File: src/rtl/ahbextmemctrl_pkg.sv
// ahbextmemctrl_pkg: shared types and helpers for the external-memory AHB subordinate.
package ahbextmemctrl_pkg;

    typedef enum logic [1:0] {IDLE, ACCESS, ERR1, ERR2} ahbextstatetype;

    localparam logic [1:0] HTRANS_NONSEQ = 2'b10;
    localparam logic [1:0] HTRANS_SEQ    = 2'b11;

    // A transfer is legal when it fits in one bus beat and is naturally aligned.
    // The memory-map checker calls this too, so it only looks at the low address bits.
    function automatic logic legalTransfer(input logic [2:0] size,
                                           input logic [2:0] addrLow,
                                           input logic [2:0] maxSize);
        logic [7:0] mask;
        mask = (8'd1 << size) - 8'd1;
        return (size <= maxSize) && (({5'b0, addrLow} & mask) == 8'd0);
    endfunction

endpackage

File: src/rtl/ahbextmemctrl_if.sv
// ahbextmemctrl_if: AHB-Lite signals between the SoC and the external-memory subordinate.
interface ahbextmemctrl_if #(
    parameter int AHBW    = 64,
    parameter int PA_BITS = 34
);
    logic                 HSELEXT;
    logic [PA_BITS-1:0]   HADDR;
    logic [1:0]           HTRANS;
    logic                 HWRITE;
    logic [2:0]           HSIZE;
    logic [AHBW-1:0]      HWDATA;
    logic [AHBW/8-1:0]    HWSTRB;
    logic                 HREADY;
    logic [AHBW-1:0]      HRDATAEXT;
    logic                 HREADYEXT;
    logic                 HRESPEXT;

    modport slave (
        input  HSELEXT, HADDR, HTRANS, HWRITE, HSIZE, HWDATA, HWSTRB, HREADY,
        output HRDATAEXT, HREADYEXT, HRESPEXT
    );

    modport master (
        output HSELEXT, HADDR, HTRANS, HWRITE, HSIZE, HWDATA, HWSTRB, HREADY,
        input  HRDATAEXT, HREADYEXT, HRESPEXT
    );
endinterface

File: src/rtl/ahbextmemctrl_flop.sv
// Resettable flop primitives used for the controller's state and datapath registers.
module flopr #(
    parameter int WIDTH = 1
) (
    input  logic             clk,
    input  logic             reset,
    input  logic [WIDTH-1:0] i_d,
    output logic [WIDTH-1:0] o_q
);
    // Plain register with synchronous clear.
    always_ff @(posedge clk) begin
        if (reset) o_q <= '0;
        else       o_q <= i_d;
    end
endmodule

module flopenr #(
    parameter int WIDTH = 1
) (
    input  logic             clk,
    input  logic             reset,
    input  logic             i_en,
    input  logic [WIDTH-1:0] i_d,
    output logic [WIDTH-1:0] o_q
);
    // Register that only loads when enabled; reset has priority over the enable.
    always_ff @(posedge clk) begin
        if (reset)     o_q <= '0;
        else if (i_en) o_q <= i_d;
    end
endmodule

File: src/rtl/ahbextmemctrl.sv
// ahbextmemctrl: AHB-Lite subordinate bridging the external-memory port to a
// request/acknowledge word-wide backend, with size/alignment errors and a stall timeout.
module ahbextmemctrl
    import ahbextmemctrl_pkg::*;
#(
    parameter int AHBW    = 64,
    parameter int PA_BITS = 34,
    parameter int TIMEOUT = 255
) (
    input  logic                clk,
    input  logic                reset,
    ahbextmemctrl_if.slave      ahb,
    output logic                MemReq,
    output logic                MemWrite,
    output logic [PA_BITS-1:0]  MemAdr,
    output logic [AHBW-1:0]     MemWData,
    output logic [AHBW/8-1:0]   MemWStrb,
    input  logic [AHBW-1:0]     MemRData,
    input  logic                MemAck
);
    localparam int             OFFB    = $clog2(AHBW/8);
    localparam logic [2:0]     MAXSIZE = 3'(OFFB);
    localparam int             CW      = $clog2(TIMEOUT+1);
    localparam logic [CW-1:0]  TMAX    = CW'(TIMEOUT);

    ahbextstatetype      r_state, w_nextState;
    logic [1:0]          r_stateBits;
    logic                w_accept, w_legal, w_canAccept, w_takeNew, w_startXfer;
    logic                w_inAccess, w_timedOut, w_cntEn;
    logic [CW-1:0]       r_waitCnt, w_cntD;
    logic [PA_BITS-1:0]  w_alignedAdr, r_adr;
    logic                r_write;

    assign r_state      = ahbextstatetype'(r_stateBits);
    assign w_inAccess   = (r_state == ACCESS);
    assign w_accept     = ahb.HSELEXT & ahb.HREADY &
                          ((ahb.HTRANS == HTRANS_NONSEQ) | (ahb.HTRANS == HTRANS_SEQ));
    assign w_legal      = legalTransfer(ahb.HSIZE, ahb.HADDR[2:0], MAXSIZE);
    assign w_canAccept  = (r_state == IDLE) | (r_state == ERR2) | (w_inAccess & MemAck);
    assign w_takeNew    = w_accept & w_canAccept;
    assign w_startXfer  = w_takeNew & w_legal;
    assign w_timedOut   = w_inAccess & ~MemAck & (r_waitCnt == TMAX);
    assign w_alignedAdr = {ahb.HADDR[PA_BITS-1:OFFB], OFFB'(0)};

    flopr #(.WIDTH(2)) stateReg (
        .clk(clk), .reset(reset), .i_d(w_nextState), .o_q(r_stateBits)
    );

    flopenr #(.WIDTH(PA_BITS+1)) ctrlReg (
        .clk(clk), .reset(reset), .i_en(w_takeNew),
        .i_d({w_alignedAdr, ahb.HWRITE}), .o_q({r_adr, r_write})
    );

    // The wait counter restarts at each new transfer and creeps up while the backend stalls,
    // holding at TIMEOUT rather than wrapping.
    assign w_cntEn = w_startXfer | (w_inAccess & ~MemAck & (r_waitCnt != TMAX));
    assign w_cntD  = w_startXfer ? '0 : r_waitCnt + CW'(1);

    flopenr #(.WIDTH(CW)) waitReg (
        .clk(clk), .reset(reset), .i_en(w_cntEn), .i_d(w_cntD), .o_q(r_waitCnt)
    );

    // Next-state and bus/backend response decode from the current state and handshake inputs.
    always_comb begin
        w_nextState   = r_state;
        ahb.HREADYEXT = 1'b0;
        ahb.HRESPEXT  = 1'b0;
        ahb.HRDATAEXT = '0;
        MemReq        = 1'b0;
        MemWStrb      = '0;
        case (r_state)
            IDLE: begin
                ahb.HREADYEXT = 1'b1;
                if (w_accept) w_nextState = w_legal ? ACCESS : ERR1;
            end
            ACCESS: begin
                MemReq = 1'b1;
                if (r_write) MemWStrb = ahb.HWSTRB;
                if (MemAck) begin
                    ahb.HREADYEXT = 1'b1;
                    if (!r_write) ahb.HRDATAEXT = MemRData;
                    if (w_accept) w_nextState = w_legal ? ACCESS : ERR1;
                    else          w_nextState = IDLE;
                end else if (w_timedOut) begin
                    w_nextState = ERR1;
                end
            end
            ERR1: begin
                ahb.HRESPEXT = 1'b1;
                w_nextState  = ERR2;
            end
            ERR2: begin
                ahb.HREADYEXT = 1'b1;
                ahb.HRESPEXT  = 1'b1;
                if (w_accept) w_nextState = w_legal ? ACCESS : ERR1;
                else          w_nextState = IDLE;
            end
            default: w_nextState = IDLE;
        endcase
    end

    assign MemWrite = r_write;
    assign MemAdr   = r_adr;
    assign MemWData = ahb.HWDATA;

endmodule
File: src/flat_wrapper.sv
// flat-port wrapper written by rule: the top's interface ports become plain ports
module ahbextmemctrl_flat import ahbextmemctrl_pkg::*;
#(
    parameter int AHBW    = 64,
    parameter int PA_BITS = 34,
    parameter int TIMEOUT = 255
)
  (clk, reset, MemReq, MemWrite, MemAdr, MemWData, MemWStrb, MemRData, MemAck, ahb_HSELEXT, ahb_HADDR, ahb_HTRANS, ahb_HWRITE, ahb_HSIZE, ahb_HWDATA, ahb_HWSTRB, ahb_HREADY, ahb_HRDATAEXT, ahb_HREADYEXT, ahb_HRESPEXT);
  ahbextmemctrl_if #(.AHBW(AHBW), .PA_BITS(PA_BITS)) ahb_i ();
  input  logic clk;
  input  logic reset;
  output logic MemReq;
  output logic MemWrite;
  output logic [PA_BITS-1:0] MemAdr;
  output logic [AHBW-1:0] MemWData;
  output logic [AHBW/8-1:0] MemWStrb;
  input  logic [AHBW-1:0] MemRData;
  input  logic MemAck;
  input wire logic [$bits(ahb_i.HSELEXT)-1:0] ahb_HSELEXT;
  input wire logic [$bits(ahb_i.HADDR)-1:0] ahb_HADDR;
  input wire logic [$bits(ahb_i.HTRANS)-1:0] ahb_HTRANS;
  input wire logic [$bits(ahb_i.HWRITE)-1:0] ahb_HWRITE;
  input wire logic [$bits(ahb_i.HSIZE)-1:0] ahb_HSIZE;
  input wire logic [$bits(ahb_i.HWDATA)-1:0] ahb_HWDATA;
  input wire logic [$bits(ahb_i.HWSTRB)-1:0] ahb_HWSTRB;
  input wire logic [$bits(ahb_i.HREADY)-1:0] ahb_HREADY;
  output wire logic [$bits(ahb_i.HRDATAEXT)-1:0] ahb_HRDATAEXT;
  output wire logic [$bits(ahb_i.HREADYEXT)-1:0] ahb_HREADYEXT;
  output wire logic [$bits(ahb_i.HRESPEXT)-1:0] ahb_HRESPEXT;
  assign ahb_i.HSELEXT = ahb_HSELEXT;
  assign ahb_i.HADDR = ahb_HADDR;
  assign ahb_i.HTRANS = ahb_HTRANS;
  assign ahb_i.HWRITE = ahb_HWRITE;
  assign ahb_i.HSIZE = ahb_HSIZE;
  assign ahb_i.HWDATA = ahb_HWDATA;
  assign ahb_i.HWSTRB = ahb_HWSTRB;
  assign ahb_i.HREADY = ahb_HREADY;
  assign ahb_HRDATAEXT = ahb_i.HRDATAEXT;
  assign ahb_HREADYEXT = ahb_i.HREADYEXT;
  assign ahb_HRESPEXT = ahb_i.HRESPEXT;
  ahbextmemctrl #(.AHBW(AHBW), .PA_BITS(PA_BITS), .TIMEOUT(TIMEOUT)) u_core (.clk(clk), .reset(reset), .ahb(ahb_i), .MemReq(MemReq), .MemWrite(MemWrite), .MemAdr(MemAdr), .MemWData(MemWData), .MemWStrb(MemWStrb), .MemRData(MemRData), .MemAck(MemAck));
endmodule
File: config.mk
export PLATFORM = asap7
export DESIGN_NAME = ahbextmemctrl_flat
export DESIGN_NICKNAME = d
export VERILOG_FILES = /design/src/rtl/ahbextmemctrl_pkg.sv /design/src/rtl/ahbextmemctrl_if.sv /design/src/rtl/ahbextmemctrl_flop.sv /design/src/rtl/ahbextmemctrl.sv /design/src/flat_wrapper.sv
export SDC_FILE = /design/constraint.sdc
export NUM_CORES = 1
export LEC_CHECK = 0
export BUFFER_PORTS_ARGS = -buffer_cell BUFx2_ASAP7_75t_R
export CAP_MARGIN = 20
export CORE_AREA = 2 2 13.6 13.8
export CORNER = WC
export DETAILED_ROUTE_END_ITERATION = 8
export DIE_AREA = 0 0 15.6 15.8
export GPL_TIMING_DRIVEN = 1
export PLACE_DENSITY = 0.79
export SYNTH_ARGS = -nofsm -noshare
export SYNTH_HDL_FRONTEND = slang
export SYNTH_HIERARCHICAL = 1
export SYNTH_MINIMUM_KEEP_SIZE = 0
export SYNTH_SLANG_ARGS = --single-unit
File: constraint.sdc
# times in ps, capacitances in fF
create_clock -name clk -period 470 [get_ports clk]
set_input_delay 141 -clock clk [delete_from_list [all_inputs] [get_ports clk]]
set_output_delay 141 -clock clk [all_outputs]
set_load 2 [all_outputs]
* Word level (Yosys, flattened, before mapping)
Index checks and enable logic that the tools add are counted.
** Storage, ports and cells
- Register bits after elaboration :: 42
- Logic and storage cells :: 52
** Operators by class
- $add $sub $neg :: 2
- $lt $le $gt $ge :: 1
- Equal/unequal tests :: 9
- Shift operators :: 1
- Muxes and demuxes :: 16
- Bitwise gates (word level) :: 14
- Reductions and logical operators :: 6
** Operators by type and width (number)
- $mux W64 :: 3
- $mux W8 :: 3
- $mux W2 :: 5
- $add A8 B1 Y8 const B :: 1
- $and A1 B1 Y1 :: 8
- $and A3 B8 Y8 :: 1
- $eq A2 B2 Y1 const B :: 4
- $eq A8 B8 Y1 const B :: 1
- $logic_not A8 Y1 :: 1
- $ne A8 B8 Y1 const B :: 1
- $pmux W2 S4 :: 1
- $shl A1 B3 Y8 const A :: 1
- $sub A8 B1 Y8 const B :: 1
- $or A1 B1 Y1 :: 4
- $reduce_or A2 Y1 :: 2
- $le A3 B2 Y1 const B :: 1
- $mux W1 :: 3
- $ne A3 B3 Y1 const B :: 1
- $eq A2 B1 Y1 const B :: 1
- $logic_not A2 Y1 :: 1
- $ne A2 B1 Y1 const B :: 1
- $pmux W1 S2 :: 1
- $reduce_and A2 Y1 :: 1
- $logic_and A1 B1 Y1 :: 1
- $not A1 Y1 :: 1

* Logic depth before layout (Yosys ltp)
Gate-level depths: netlist (run 1).
- Depth after elaboration :: 9
- Depth in mapped cells :: 9
- Mapped depth without buffers :: 7

* Hierarchy
The synthesis (run 1) kept the hierarchy.
** Modules (own cells, without submodules)
- flopenr at u_core.ctrlReg :: instances 1, cells each 187, area each 24.042 µm², sequential area each 10.206 µm²
- ahbextmemctrl :: instances 1, cells each 194, area each 16.840 µm², sequential area each 0.000 µm²
- flopenr at u_core.waitReg :: instances 1, cells each 42, area each 5.526 µm², sequential area each 2.333 µm²
- flopr :: instances 1, cells each 7, area each 1.021 µm², sequential area each 0.583 µm²

* Worst setup path after synthesis (run 1)
Ideal clock, no wire load.
- Path type :: reg-to-output
- From :: register u_core.stateReg.o_q[1]
- To :: output port ahb_HRDATAEXT[10]
- Arrival :: 323.9 ps
- Slack :: 5.1 ps
- Stages on the path, launching flop included :: 8
- Path buffers :: 2
- Path through :: DFFHQNx1 > INVx1 > INVx1 > AND2x4 > AND3x1 > BUFx3 > BUFx3 > AND2x2
** On the way
- Cells in the longest elaborated chain, start to end :: 2
** Ends and longest elaborated chain
- start, declared :: RTL line ahbextmemctrl_flop.sv:8 : output logic [WIDTH-1:0] o_q
- start signal, assigned :: RTL line ahbextmemctrl_flop.sv:13 : else o_q <= i_d;
- $eq A2 B1 Y1 :: RTL line ahbextmemctrl.sv:71 : case (r_state)
- $mux W64 :: RTL line ahbextmemctrl.sv:71
- end, declared :: RTL line flat_wrapper.sv:27 : output wire logic [$bits(ahb_i.HRDATAEXT)-1:0] ahb_HRDATAEXT;
Every way passes these cells.

* Worst setup path in the final report (run 1)
- From :: register u_core.stateReg.o_q[1]
- To :: output port ahb_HRDATAEXT[18]
The elaborated chain is that of the path after synthesis.

==> results of run 1 <==
[registers in the layout, indices dropped and copies added, names as in the netlist]
register	cells
u_core/ctrlReg/o_q	35
u_core/stateReg/o_q	2
u_core/waitReg/o_q	8
[power by group through the flow]
stage	logic [mW]	clock network [mW]	registers, mW
after floorplan	0.0455	0	0.0988
after global placement	0.0558	0	0.0990
after detailed placement	0.0565	0	0.0990
after CTS	0.0723	0.0685	0.0952
after global routing	0.0768	0.0708	0.0953
final	0.0737	0.0673	0.0951
[synth_stat cells]
master / number
OR2x4_ASAP7_75t_R: 6
INVx2_ASAP7_75t_R: 2
DFFHQNx1_ASAP7_75t_R: 45
TIELOx1_ASAP7_75t_R: 1
AND3x1_ASAP7_75t_R: 7
BUFx12f_ASAP7_75t_R: 6
OR3x1_ASAP7_75t_R: 1
NOR2x1_ASAP7_75t_R: 9
AND2x2_ASAP7_75t_R: 75
AOI211x1_ASAP7_75t_R: 1
BUFx2_ASAP7_75t_R: 65
AO32x1_ASAP7_75t_R: 1
BUFx3_ASAP7_75t_R: 13
AND5x2_ASAP7_75t_R: 1
AOI21x1_ASAP7_75t_R: 44
XNOR2x2_ASAP7_75t_R: 7
OR2x2_ASAP7_75t_R: 37
INVx1_ASAP7_75t_R: 50
NAND2x1_ASAP7_75t_R: 45
AND4x2_ASAP7_75t_R: 2
AO21x1_ASAP7_75t_R: 1
BUFx6f_ASAP7_75t_R: 3
OA21x2_ASAP7_75t_R: 3
AND2x4_ASAP7_75t_R: 3
AND4x1_ASAP7_75t_R: 1
OAI22x1_ASAP7_75t_R: 1
[per-stage QoR]
step           setup TNS [ps]  utilization (%)
2_1_floorplan               0                -
3_3_place_gp            -1098             45.3
3_5_place_dp            -1359             45.3
4_1_cts                 -4202             54.0
5_1_grt                 -5411             54.9
6_report                -4251             54.9
[worst max-delay path: cells and delay by family (launching register included)]
family / cells / cell delay, ps
flip-flops: 1 / 82
AND/OR/NAND/NOR: 3 / 123
buffers and inverters: 4 / 109
[timing repair]
item                                    in CTS  in global routing
gates cloned                                 9                  0
setup buffers                                4                  1
endpoints found under the setup margin      73                 73
hold buffers                                 0                  0
gates resized for setup                    220                 22
pin swaps                                    2                  4
[area by class of cell]
type | count | area share [%]
multi-input cells | 246 | 38.6
clock buffers | 6 | 1.29
inverters | 52 | 3.22
tie cells | 3 | 0.179
clock inverters | 2 | 0.318
well taps | 86 | 3.42
repair buffers | 256 | 35.0
flip-flops and latches | 45 | 17.9
[layer usage]
metal	routed length (um)	vias to the layer above	GRT usage, %
M2	493	1897	12.3
M1	-	1578	-
M6	10	0	0.568
M3	699	298	14.5
M7	0	-	0
M4	205	240	5.19
M5	249	26	6.53
[kinds of logic (layout without fill, tap and decap cells)]
group	after synthesis	after routing	synth area share, %
flops	45	45	27.7
buf+inv	139	316	21.5
simple gates	187	188	35.8
other cells	1	3	0.0922
compound gates	51	51	12.6
xor+xnor	7	7	2.37
[placed cells by master (no fill, tap or decap), types with 4 or more instances in the layout]
cell type	Yosys	layout
DFFHQNx1_ASAP7_75t_R	45	45
BUFx12f_ASAP7_75t_R	6	7
OR2x2_ASAP7_75t_R	37	37
BUFx3_ASAP7_75t_R	13	8
INVx1_ASAP7_75t_R	50	47
AND2x4_ASAP7_75t_R	3	68
NOR2x1_ASAP7_75t_R	9	9
BUFx2_ASAP7_75t_R	65	165
INVx2_ASAP7_75t_R	2	4
XNOR2x2_ASAP7_75t_R	7	7
BUFx4_ASAP7_75t_R	0	5
AND2x2_ASAP7_75t_R	75	10
AOI21x1_ASAP7_75t_R	44	44
AND3x1_ASAP7_75t_R	7	5
NAND2x1_ASAP7_75t_R	45	45
BUFx6f_ASAP7_75t_R	3	76
OR2x4_ASAP7_75t_R	6	6
[final timing paths]
kind | from | end | cells after the start
setup / recovery | u_core/stateReg/o_q[1] | ahb_HRDATAEXT[18] | 7
hold / removal | ahb_HADDR[16] | u_core/ctrlReg/o_q[17] | 3
setup reg to reg | u_core/waitReg/o_q[1] | u_core/waitReg/o_q[3] | 8
hold reg to reg | u_core/ctrlReg/o_q[27] | u_core/ctrlReg/o_q[27] | 2
==> Flow_metrics.wiki, run 1 <==
{| class="wikitable"
! Metric !! Value
|-
| Power density relative to cell area || 3220 mW/mm2
|-
| First drt pass iteration count || 4
|-
| Area overhead of the layout relative to synthesis || 54.4%
|-
| Total of buffers placed on input and output ports || 225
|-
| Clk pwr share || 28.5%
|-
| Count of boundary I/O pins || 355
|-
| Register area || 13.1 um2
|-
| Most area-consuming cells after synthesis || DFFHQNx1_ASAP7_75t_R (28%), AND2x2_ASAP7_75t_R (14%), AOI21x1_ASAP7_75t_R (11%)
|-
| CTS root buffer || BUFx4_ASAP7_75t_R
|-
| Clock Sinks || 45
|-
| Worst Path Required || 329 ps
|-
| Cell Count, Final, Fillers Out || 696
|-
| Wire length of the first global-routing pass || 2370 um
|-
| Avg Vias per Cell || 5.80
|-
| Worst reg-to-reg setup slack || 21 ps
|-
| Max capacitance violation total || 0
|-
| Total CTS buffers || 5
|-
| Setup repair after global routing missed its margin || yes
|-
| Detailed Route Iter0 Violations || 60
|-
| Clock slew at the register clock pins of the worst setup and hold paths || 46 ps
|-
| Combined area of the multi-input logic cells || 28.3 um2
|-
| Netlist area before placement || 47.4 um2
|-
| PnR worst setup slack || -70.7 ps
|-
| Cell with the biggest individual delay on the critical path || DFFHQNx1_ASAP7_75t_R
|-
| Die span in x || 15.6 um
|-
| Synth Register Bits || 45
|-
| Chip Height || 15.8 um
|-
| Cell breakdown of the critical path || INVx1 -> INVx1 -> AND2x4 -> AND3x4 -> BUFx6f -> AND2x4 -> BUFx6f
|-
| Worst slew margin relative to its limit || 53.8%
|-
| Startpoint type of the worst setup path || flop
|-
| Peak per-stage delay on the critical path || 82 ps
|-
| Worst vdd rail ir drop || 2380 uV
|-
| Routed Wire Length || 1660 um
|-
| Sequential fraction of design power || 40.3%
|-
| Post-layout instance area || 73.2 um2
|-
| Share of Yosys cell area claimed by the top area cell type || 27.7%
|-
| Type of element capturing the critical path || output port
|-
| Number of cells produced by synthesis || 430
|-
| Data arrival time of the critical path || 400 ps
|-
| Switching pwr || 65.8 uW
|-
| Proportion of layout cells with a drive suffix above 1 || 66.6%
|-
| DRC viols || 0
|-
| Critical setup path kind || reg -> out
|-
| Filler instances || 639
|-
| Library cell with the largest summed area after synthesis || DFFHQNx1_ASAP7_75t_R
|-
| Total instance count after detailed placement || 675
|-
| Internal power || 169 uW
|-
| Global-route usage over all layers || 7.76%
|-
| Final-layout worst hold slack || 80.4 ps
|-
| Initial core utilization || 35.5%
|-
| Total of endpoints with negative setup slack in the final report || 73
|-
| Post-synthesis cell type count || 26
|-
| Final Hold Violating Endpoints || 0
|-
| Half-perimeter wire length of the detailed placement result || 1310 um
|-
| Peak Freq || 1.85 GHz
|-
| Post-route ant nets || 0
|-
| Mean area per synthesized cell || 0.110 um2
|-
| DR vias || 4039
|-
| Total power draw || 236 uW
|-
| TritonCTS clock tree || built
|-
| GPL Wtd Cong || 0.666
|-
| Number of H-tree levels || 2
|-
| Clock Latency Late Sink || 84 ps
|-
| Sequential-to-total area share from yosys stat || 27.7%
|-
| Number of nets at the end of the flow || 790
|-
| Minimum clock period || 541 ps
|-
| Outcome || finished, violations left
|-
| Setup skew after layout || 5.69 ps
|-
| Diode insertion count for antenna repair || 0
|-
| Placed cell area || 60.5 um2
|-
| Violated checks || setup timing
|-
| Crit path max fanout || 6
|-
| Slew Limit Fails || 0
|-
| Area of the core || 134 um2
|-
| YS warnings || 36
|-
| Leakage component of the power || 1550 nW
|-
| Die footprint || 246 um2
|-
| Mean routed wirelength per cell || 2.38 um
|-
| Period utilization || 115%
|-
| Proportion of total power due to net switching || 27.9%
|-
| Slew at the pin closest to its max-slew limit || 148 ps
|-
| Tightest Hold Check Type || in -> reg
|-
| Maximum number of pins on one net before global-route repair || 24
|-
| Number of global-route vias before repair || 4151
|-
| Largest buffer count on any clock path || 2
|-
| Cell Rows || 43
|-
| Setup Slack @ Placement || -26.0 ps
|-
| Residual overflow from global routing || 0
|-
| Share of total power in combinational logic || 31.2%
|}
Note: power is estimated with default switching activity, not from simulation.
==> run 2: changes to the inputs <==
CTS_BUF_LIST = BUFx16f_ASAP7_75t_R   (was default)
CTS_CLUSTER_DIAMETER = 25   (was default)
==> Flow_metrics.wiki, run 2 (same netlist as run 1, synthesis figures left out) <==
{| class="wikitable"
! Metric !! Value
|-
| Half-perimeter wire length of the detailed placement result || 1310 um (unchanged)
|-
| Proportion of layout cells with a drive suffix above 1 || 66.3% (was 66.6%)
|-
| Clock Sinks || 45 (unchanged)
|-
| Placed cell area || 60.5 um2 (unchanged)
|-
| Cell type group with the largest total delay on the critical path || simple AND/OR/NAND/NOR gates (unchanged)
|-
| Die footprint || 246 um2 (unchanged)
|-
| TritonCTS clock tree || built (unchanged)
|-
| DRC viols || 0 (unchanged)
|-
| Final-layout worst hold slack || 97.8 ps (was 80.4 ps)
|-
| Minimum clock period || 501 ps (was 541 ps)
|-
| Most common cell after layout, fill and taps aside || BUFx2_ASAP7_75t_R (unchanged)
|-
| Setup skew after layout || 2.84 ps (was 5.69 ps)
|-
| Cell breakdown of the critical path || INVx1 -> INVx1 -> AND2x4 -> AND3x4 -> BUFx6f -> AND2x4 -> BUFx6f (unchanged)
|-
| Routed Wire Length || 1660 um (about the same)
|-
| Worst vdd rail ir drop || 2840 uV (was 2380 uV)
|-
| Peak per-stage delay on the critical path || 73 ps (was 82 ps)
|-
| GPL Wtd Cong || 0.666 (unchanged)
|-
| Total CTS buffers || 5 (unchanged)
|-
| Clock Latency Late Sink || 56 ps (was 84 ps)
|-
| Outcome || finished, violations left (unchanged)
|-
| Peak Freq || 1.99 GHz (was 1.85 GHz)
|-
| Leakage component of the power || 1560 nW (was 1550 nW)
|-
| Setup Slack @ Placement || -26.0 ps (unchanged)
|-
| M4 routing resource usage after global routing || 5.19% (unchanged)
|-
| Avg Vias per Cell || 5.84 (was 5.80)
|-
| Wire length of the first global-routing pass || 2380 um (was 2370 um)
|-
| Largest buffer count on any clock path || 2 (unchanged)
|-
| Data arrival time of the critical path || 360 ps (was 400 ps)
|-
| Top Registers || u_core/ctrlReg/o_q: 35 flops, u_core/waitReg/o_q: 8 flops, u_core/stateReg/o_q: 2 flops (unchanged)
|-
| Flip-flop count of the largest register after layout || 35 (unchanged)
|-
| Period utilization || 107% (was 115%)
|-
| Mean routed wirelength per cell || 2.40 um (was 2.38 um)
|-
| Maximum number of pins on one net before global-route repair || 24 (unchanged)
|-
| Worst Path Required || 329 ps (about the same)
|-
| Power density relative to cell area || 3780 mW/mm2 (was 3220 mW/mm2)
|-
| Critical setup path kind || reg -> out (unchanged)
|-
| Global-route usage over all layers || 7.78% (was 7.76%)
|-
| Most frequent cells in the layout || BUFx2_ASAP7_75t_R (167), BUFx6f_ASAP7_75t_R (75), AND2x4_ASAP7_75t_R (67), INVx1_ASAP7_75t_R (48) (was BUFx2_ASAP7_75t_R (165), BUFx6f_ASAP7_75t_R (76), AND2x4_ASAP7_75t_R (68), INVx1_ASAP7_75t_R (47))
|-
| Violated checks || setup timing (unchanged)
|-
| PnR worst setup slack || -31.4 ps (was -70.7 ps)
|-
| M2 capacity usage during global routing || 12.5% (was 12.3%)
|-
| Post-route ant nets || 0 (unchanged)
|-
| Area of the core || 134 um2 (unchanged)
|-
| Initial core utilization || 35.5% (unchanged)
|-
| Crit path max fanout || 6 (unchanged)
|-
| Residual overflow from global routing || 0 (unchanged)
|-
| GR Layer Usage M3 || 14.4% (was 14.5%)
|-
| Detailed Route Iter0 Violations || 69 (was 60)
|-
| Final Hold Violating Endpoints || 0 (unchanged)
|-
| Type of element capturing the critical path || output port (unchanged)
|-
| Die span in x || 15.6 um (unchanged)
|-
| Max capacitance violation total || 0 (unchanged)
|-
| Most flops, register || u_core/ctrlReg/o_q (unchanged)
|-
| Setup repair after global routing missed its margin || yes (unchanged)
|-
| Tightest Hold Check Type || reg -> reg (was in -> reg)
|-
| Cell with the biggest individual delay on the critical path || DFFHQNx1_ASAP7_75t_R (unchanged)
|-
| Most used routing layer || M3 (unchanged)
|-
| Number of global-route vias before repair || 4142 (was 4151)
|-
| Clock slew at the register clock pins of the worst setup and hold paths || 17 ps (was 46 ps)
|-
| Total of buffers placed on input and output ports || 225 (unchanged)
|-
| Count of boundary I/O pins || 355 (unchanged)
|-
| CP bufs+invs || 4 (unchanged)
|-
| Cell Rows || 43 (unchanged)
|-
| Area overhead of the layout relative to synthesis || 55.8% (was 54.4%)
|-
| Total instance count after detailed placement || 675 (unchanged)
|-
| CTS root buffer || BUFx16f_ASAP7_75t_R (was BUFx4_ASAP7_75t_R)
|-
| Total of endpoints with negative setup slack in the final report || 64 (was 73)
|-
| First drt pass iteration count || 3 (was 4)
|-
| Utilization after layout || 55.3% (was 54.9%)
|-
| Worst slew margin relative to its limit || 53.2% (was 53.8%)
|-
| Number of H-tree levels || 2 (unchanged)
|-
| Slew Limit Fails || 0 (unchanged)
|-
| Chip Height || 15.8 um (unchanged)
|-
| DR vias || 4051 (was 4039)
|-
| Slew at the pin closest to its max-slew limit || 150 ps (was 148 ps)
|-
| Post-layout instance area || 73.9 um2 (was 73.2 um2)
|-
| Number of nets at the end of the flow || 788 (was 790)
|-
| Startpoint type of the worst setup path || flop (unchanged)
|-
| Cell Count, Final, Fillers Out || 694 (was 696)
|-
| Diode insertion count for antenna repair || 0 (unchanged)
|}
-- run 2: cell types whose count changed in the layout (fill, tap and decap cells not counted), sizes merged --
cell | previous run | this run
BUF | 262 | 260
-- run 2: repair_timing --
action	4_1_cts	5_1_grt
gates cloned	9	0
endpoints found under the setup margin	73	74
pin swaps	2	3
gates resized for setup	216	18
hold buffers	0	0
setup buffers	2	1
-- run 2: worst paths after layout --
check                          from  depth (start not counted)                     end  slack, ps
max          u_core/stateReg/o_q[1]                          7       ahb_HRDATAEXT[18]        -31
min          u_core/ctrlReg/o_q[27]                          2  u_core/ctrlReg/o_q[27]         98
max reg2reg  u_core/stateReg/o_q[0]                         10   u_core/waitReg/o_q[0]         20
min reg2reg  u_core/ctrlReg/o_q[27]                          2  u_core/ctrlReg/o_q[27]         98
-- run 2: cell type report --
| cell class | instances | area (um2) |
|---|---|---|
| fillers | 639 | 59.7 |
| multi-input cells | 246 | 28.2 |
| repair buffers | 254 | 25.4 |
| flip-flops and latches | 45 | 13.1 |
| well taps | 86 | 2.51 |
| inverters | 52 | 2.33 |
| clock buffers | 6 | 1.92 |
| clock inverters | 2 | 0.233 |
| tie cells | 3 | 0.131 |
-- run 2: per-layer routing --
metal	share of wire, %	up-vias	routed length (um)
M7	0	-	0
M6	0.72	2	12
M5	15	30	249
M4	13	238	209
M3	42	288	699
M2	30	1919	493
M1	-	1574	-
-- run 2: tightest hold or removal path: stages, from the launching register on --
cell                  delay (ps)
DFFHQNx1_ASAP7_75t_R          73
OR2x2_ASAP7_75t_R             32
AOI21x1_ASAP7_75t_R           12
-- run 2: report_power, final --
group / switching [mW] / leakage [nW] / internal, mW
sequential: 0.00153 / 116 / 0.0950
clock: 0.0384 / 46.7 / 0.0713
combinational: 0.0313 / 1400 / 0.0402
-- run 2: metrics by stage --
stage                     total power, mW  TNS [ps]
after floorplan                     0.144         0
after global placement              0.155     -1098
after detailed placement            0.156     -1359
after CTS                           0.279     -1529
after global routing                0.287     -2507
final                               0.279     -1562
==> run 3: changes to the inputs <==
CORE_AREA = 1 1 12.6 12.8   (was 2 2 13.6 13.8)
DIE_AREA = 0 0 13.6 13.8   (was 0 0 15.6 15.8)
==> Flow_metrics.wiki, run 3 (same netlist as run 1, synthesis figures left out) <==
{| class="wikitable"
! Metric !! Value
|-
| Combined area of the multi-input logic cells || 24.5 um2 (was 28.2 um2)
|-
| Minimum clock period || 498 ps (was 501 ps)
|-
| Violated checks || setup timing (unchanged)
|-
| Setup skew after layout || 3.33 ps (was 2.84 ps)
|-
| First drt pass iteration count || 2 (was 3)
|-
| Clock Latency Late Sink || 55 ps (was 56 ps)
|-
| Half-perimeter wire length of the detailed placement result || 1270 um (was 1310 um)
|-
| Outcome || finished, violations left (unchanged)
|-
| Setup TNS || -1486 ps (was -1562 ps)
|-
| Cell Rows || 43 (unchanged)
|-
| Initial core utilization || 35.4% (was 35.5%)
|-
| Type of element capturing the critical path || output port (unchanged)
|-
| Total power draw || 252 uW (was 279 uW)
|-
| Area overhead of the layout relative to synthesis || 41.9% (was 55.8%)
|-
| DRC viols || 0 (unchanged)
|-
| Power density relative to cell area || 3750 mW/mm2 (was 3780 mW/mm2)
|-
| Max capacitance violation total || 0 (unchanged)
|-
| Filler instances || 669 (was 639)
|-
| Setup repair after global routing missed its margin || yes (unchanged)
|-
| Peak Freq || 2.01 GHz (was 1.99 GHz)
|-
| Register area || 13.1 um2 (unchanged)
|-
| CTS root buffer || BUFx16f_ASAP7_75t_R (unchanged)
|-
| GPL Wtd Cong || 0.740 (was 0.666)
|-
| Number of H-tree levels || 2 (unchanged)
|-
| Diode insertion count for antenna repair || 0 (unchanged)
|-
| Worst hold path stage count || 2 (unchanged)
|-
| Avg Vias per Cell || 5.82 (was 5.84)
|-
| Leakage component of the power || 1310 nW (was 1560 nW)
|-
| Setup Slack @ Placement || -27.7 ps (was -26.0 ps)
|-
| Critical setup path kind || reg -> out (unchanged)
|-
| Die footprint || 188 um2 (was 246 um2)
|-
| Period utilization || 106% (was 107%)
|-
| Tightest Hold Check Type || reg -> reg (unchanged)
|-
| Final Hold Violating Endpoints || 0 (unchanged)
|-
| Post-route ant nets || 0 (unchanged)
|-
| Worst slew margin relative to its limit || 61.5% (was 53.2%)
|-
| Die span in x || 13.6 um (was 15.6 um)
|-
| Wire length of the first global-routing pass || 2210 um (was 2380 um)
|-
| Most frequent cells in the layout || BUFx2_ASAP7_75t_R (169), AND2x2_ASAP7_75t_R (70), BUFx6f_ASAP7_75t_R (53), INVx1_ASAP7_75t_R (47) (was BUFx2_ASAP7_75t_R (167), BUFx6f_ASAP7_75t_R (75), AND2x4_ASAP7_75t_R (67), INVx1_ASAP7_75t_R (48))
|-
| Flip-flop count of the largest register after layout || 35 (unchanged)
|-
| Number of global-route vias before repair || 4113 (was 4142)
|-
| Total of buffers placed on input and output ports || 225 (unchanged)
|-
| Most flops, register || u_core/ctrlReg/o_q (unchanged)
|-
| Worst vdd rail ir drop || 2310 uV (was 2840 uV)
|-
| Proportion of layout cells with a drive suffix above 1 || 65.9% (was 66.3%)
|-
| Top Registers || u_core/ctrlReg/o_q: 35 flops, u_core/waitReg/o_q: 8 flops, u_core/stateReg/o_q: 2 flops (unchanged)
|-
| Slew at the pin closest to its max-slew limit || 123 ps (was 150 ps)
|-
| Slew Limit Fails || 0 (unchanged)
|-
| Routed Wire Length || 1510 um (was 1660 um)
|-
| Largest buffer count on any clock path || 2 (unchanged)
|-
| DR vias || 3986 (was 4051)
|-
| Number of nets at the end of the flow || 780 (was 788)
|-
| PnR worst setup slack || -28.3 ps (was -31.4 ps)
|-
| Area of the core || 134 um2 (about the same)
|-
| TritonCTS clock tree || built (unchanged)
|-
| Data arrival time of the critical path || 357 ps (was 360 ps)
|-
| Global-route usage over all layers || 9.47% (was 7.78%)
|-
| Count of boundary I/O pins || 355 (unchanged)
|-
| Total CTS buffers || 5 (unchanged)
|-
| Crit path max fanout || 16 (was 6)
|-
| Most common cell after layout, fill and taps aside || BUFx2_ASAP7_75t_R (unchanged)
|-
| Maximum number of pins on one net before global-route repair || 22 (was 24)
|-
| Final-layout worst hold slack || 99.1 ps (was 97.8 ps)
|-
| Total of endpoints with negative setup slack in the final report || 64 (unchanged)
|-
| Cell count of the worst reg-to-reg path || 8 (was 10)
|-
| Post-layout instance area || 67.3 um2 (was 73.9 um2)
|-
| Mean routed wirelength per cell || 2.21 um (was 2.40 um)
|-
| Clock slew at the register clock pins of the worst setup and hold paths || 16 ps (was 17 ps)
|-
| Chip Height || 13.8 um (was 15.8 um)
|-
| Clock Sinks || 45 (unchanged)
|-
| Worst Path Required || 329 ps (about the same)
|-
| Detailed Route Iter0 Violations || 50 (was 69)
|-
| Placed cell area || 60.3 um2 (was 60.5 um2)
|-
| Residual overflow from global routing || 0 (unchanged)
|-
| Startpoint type of the worst setup path || flop (unchanged)
|}
[run 3: changes by cell type in the layout (fill, tap and decap cells not counted), sizes merged]
cell / previous run / this run
AND3: 8 / 7
BUF: 260 / 252
[run 3: cell type report]
class / count / share of cell area, %
sequential: 45 / 19.5
inverter: 52 / 3.49
tap: 86 / 3.73
tie: 3 / 0.195
clock inverter: 2 / 0.195
multi-input combinational: 245 / 36.4
timing repair buffer: 247 / 34.1
clock buffer: 5 / 2.38
[run 3: worst max-delay path, stage by stage, from the launching register on]
cell	delay, ps
DFFHQNx1_ASAP7_75t_R	73
INVx1_ASAP7_75t_R	18
INVx1_ASAP7_75t_R	21
AND2x4_ASAP7_75t_R	32
AND3x4_ASAP7_75t_R	53
BUFx12f_ASAP7_75t_R	39
AND2x2_ASAP7_75t_R	35
BUFx6f_ASAP7_75t_R	26
[run 3: layer usage]
layer  vias to the layer above  wire length, um  track usage, %
M2                        1817              400            14.9
M4                         253              295            8.67
M3                         333              585            15.8
M7                           -                0               0
M6                           2               15           0.932
M1                        1555                -               -
M5                          26              217            7.90
[run 3: stage by stage]
stage | util, % | cells
floorplan | - | 432
global placement | 45.0 | 674
detailed placement | 45.0 | 674
CTS | 49.9 | 685
global route | 50.2 | 685
finish | 50.2 | 685
[run 3: repair_timing]
item | in CTS | in global routing
hold buffers | 0 | 0
pin swaps | 2 | 0
resized for setup | 130 | 9
setup endpoints to repair | 73 | 79
cloned | 3 | 0
setup buffers | 2 | 0
[run 3: path summary, 6_finish.rpt]
path | from | end | slack [ps]
worst max-delay path | u_core/stateReg/o_q[1] | ahb_HRDATAEXT[54] | -28
worst min-delay path | u_core/ctrlReg/o_q[31] | u_core/ctrlReg/o_q[31] | 99
worst max register to register | u_core/waitReg/o_q[1] | u_core/waitReg/o_q[1] | 11
worst min register to register | u_core/ctrlReg/o_q[31] | u_core/ctrlReg/o_q[31] | 99
[run 3: power by group]
| group | internal (mW) | total, mW | leakage, nW | switching, mW |
|---|---|---|---|---|
| clock | 0.0585 | 0.0925 | 37.1 | 0.0339 |
| combinational | 0.0344 | 0.0631 | 1150 | 0.0276 |
| sequential | 0.0951 | 0.0968 | 116 | 0.00157 |
| total | 0.188 | 0.252 | 1310 | 0.0631 |
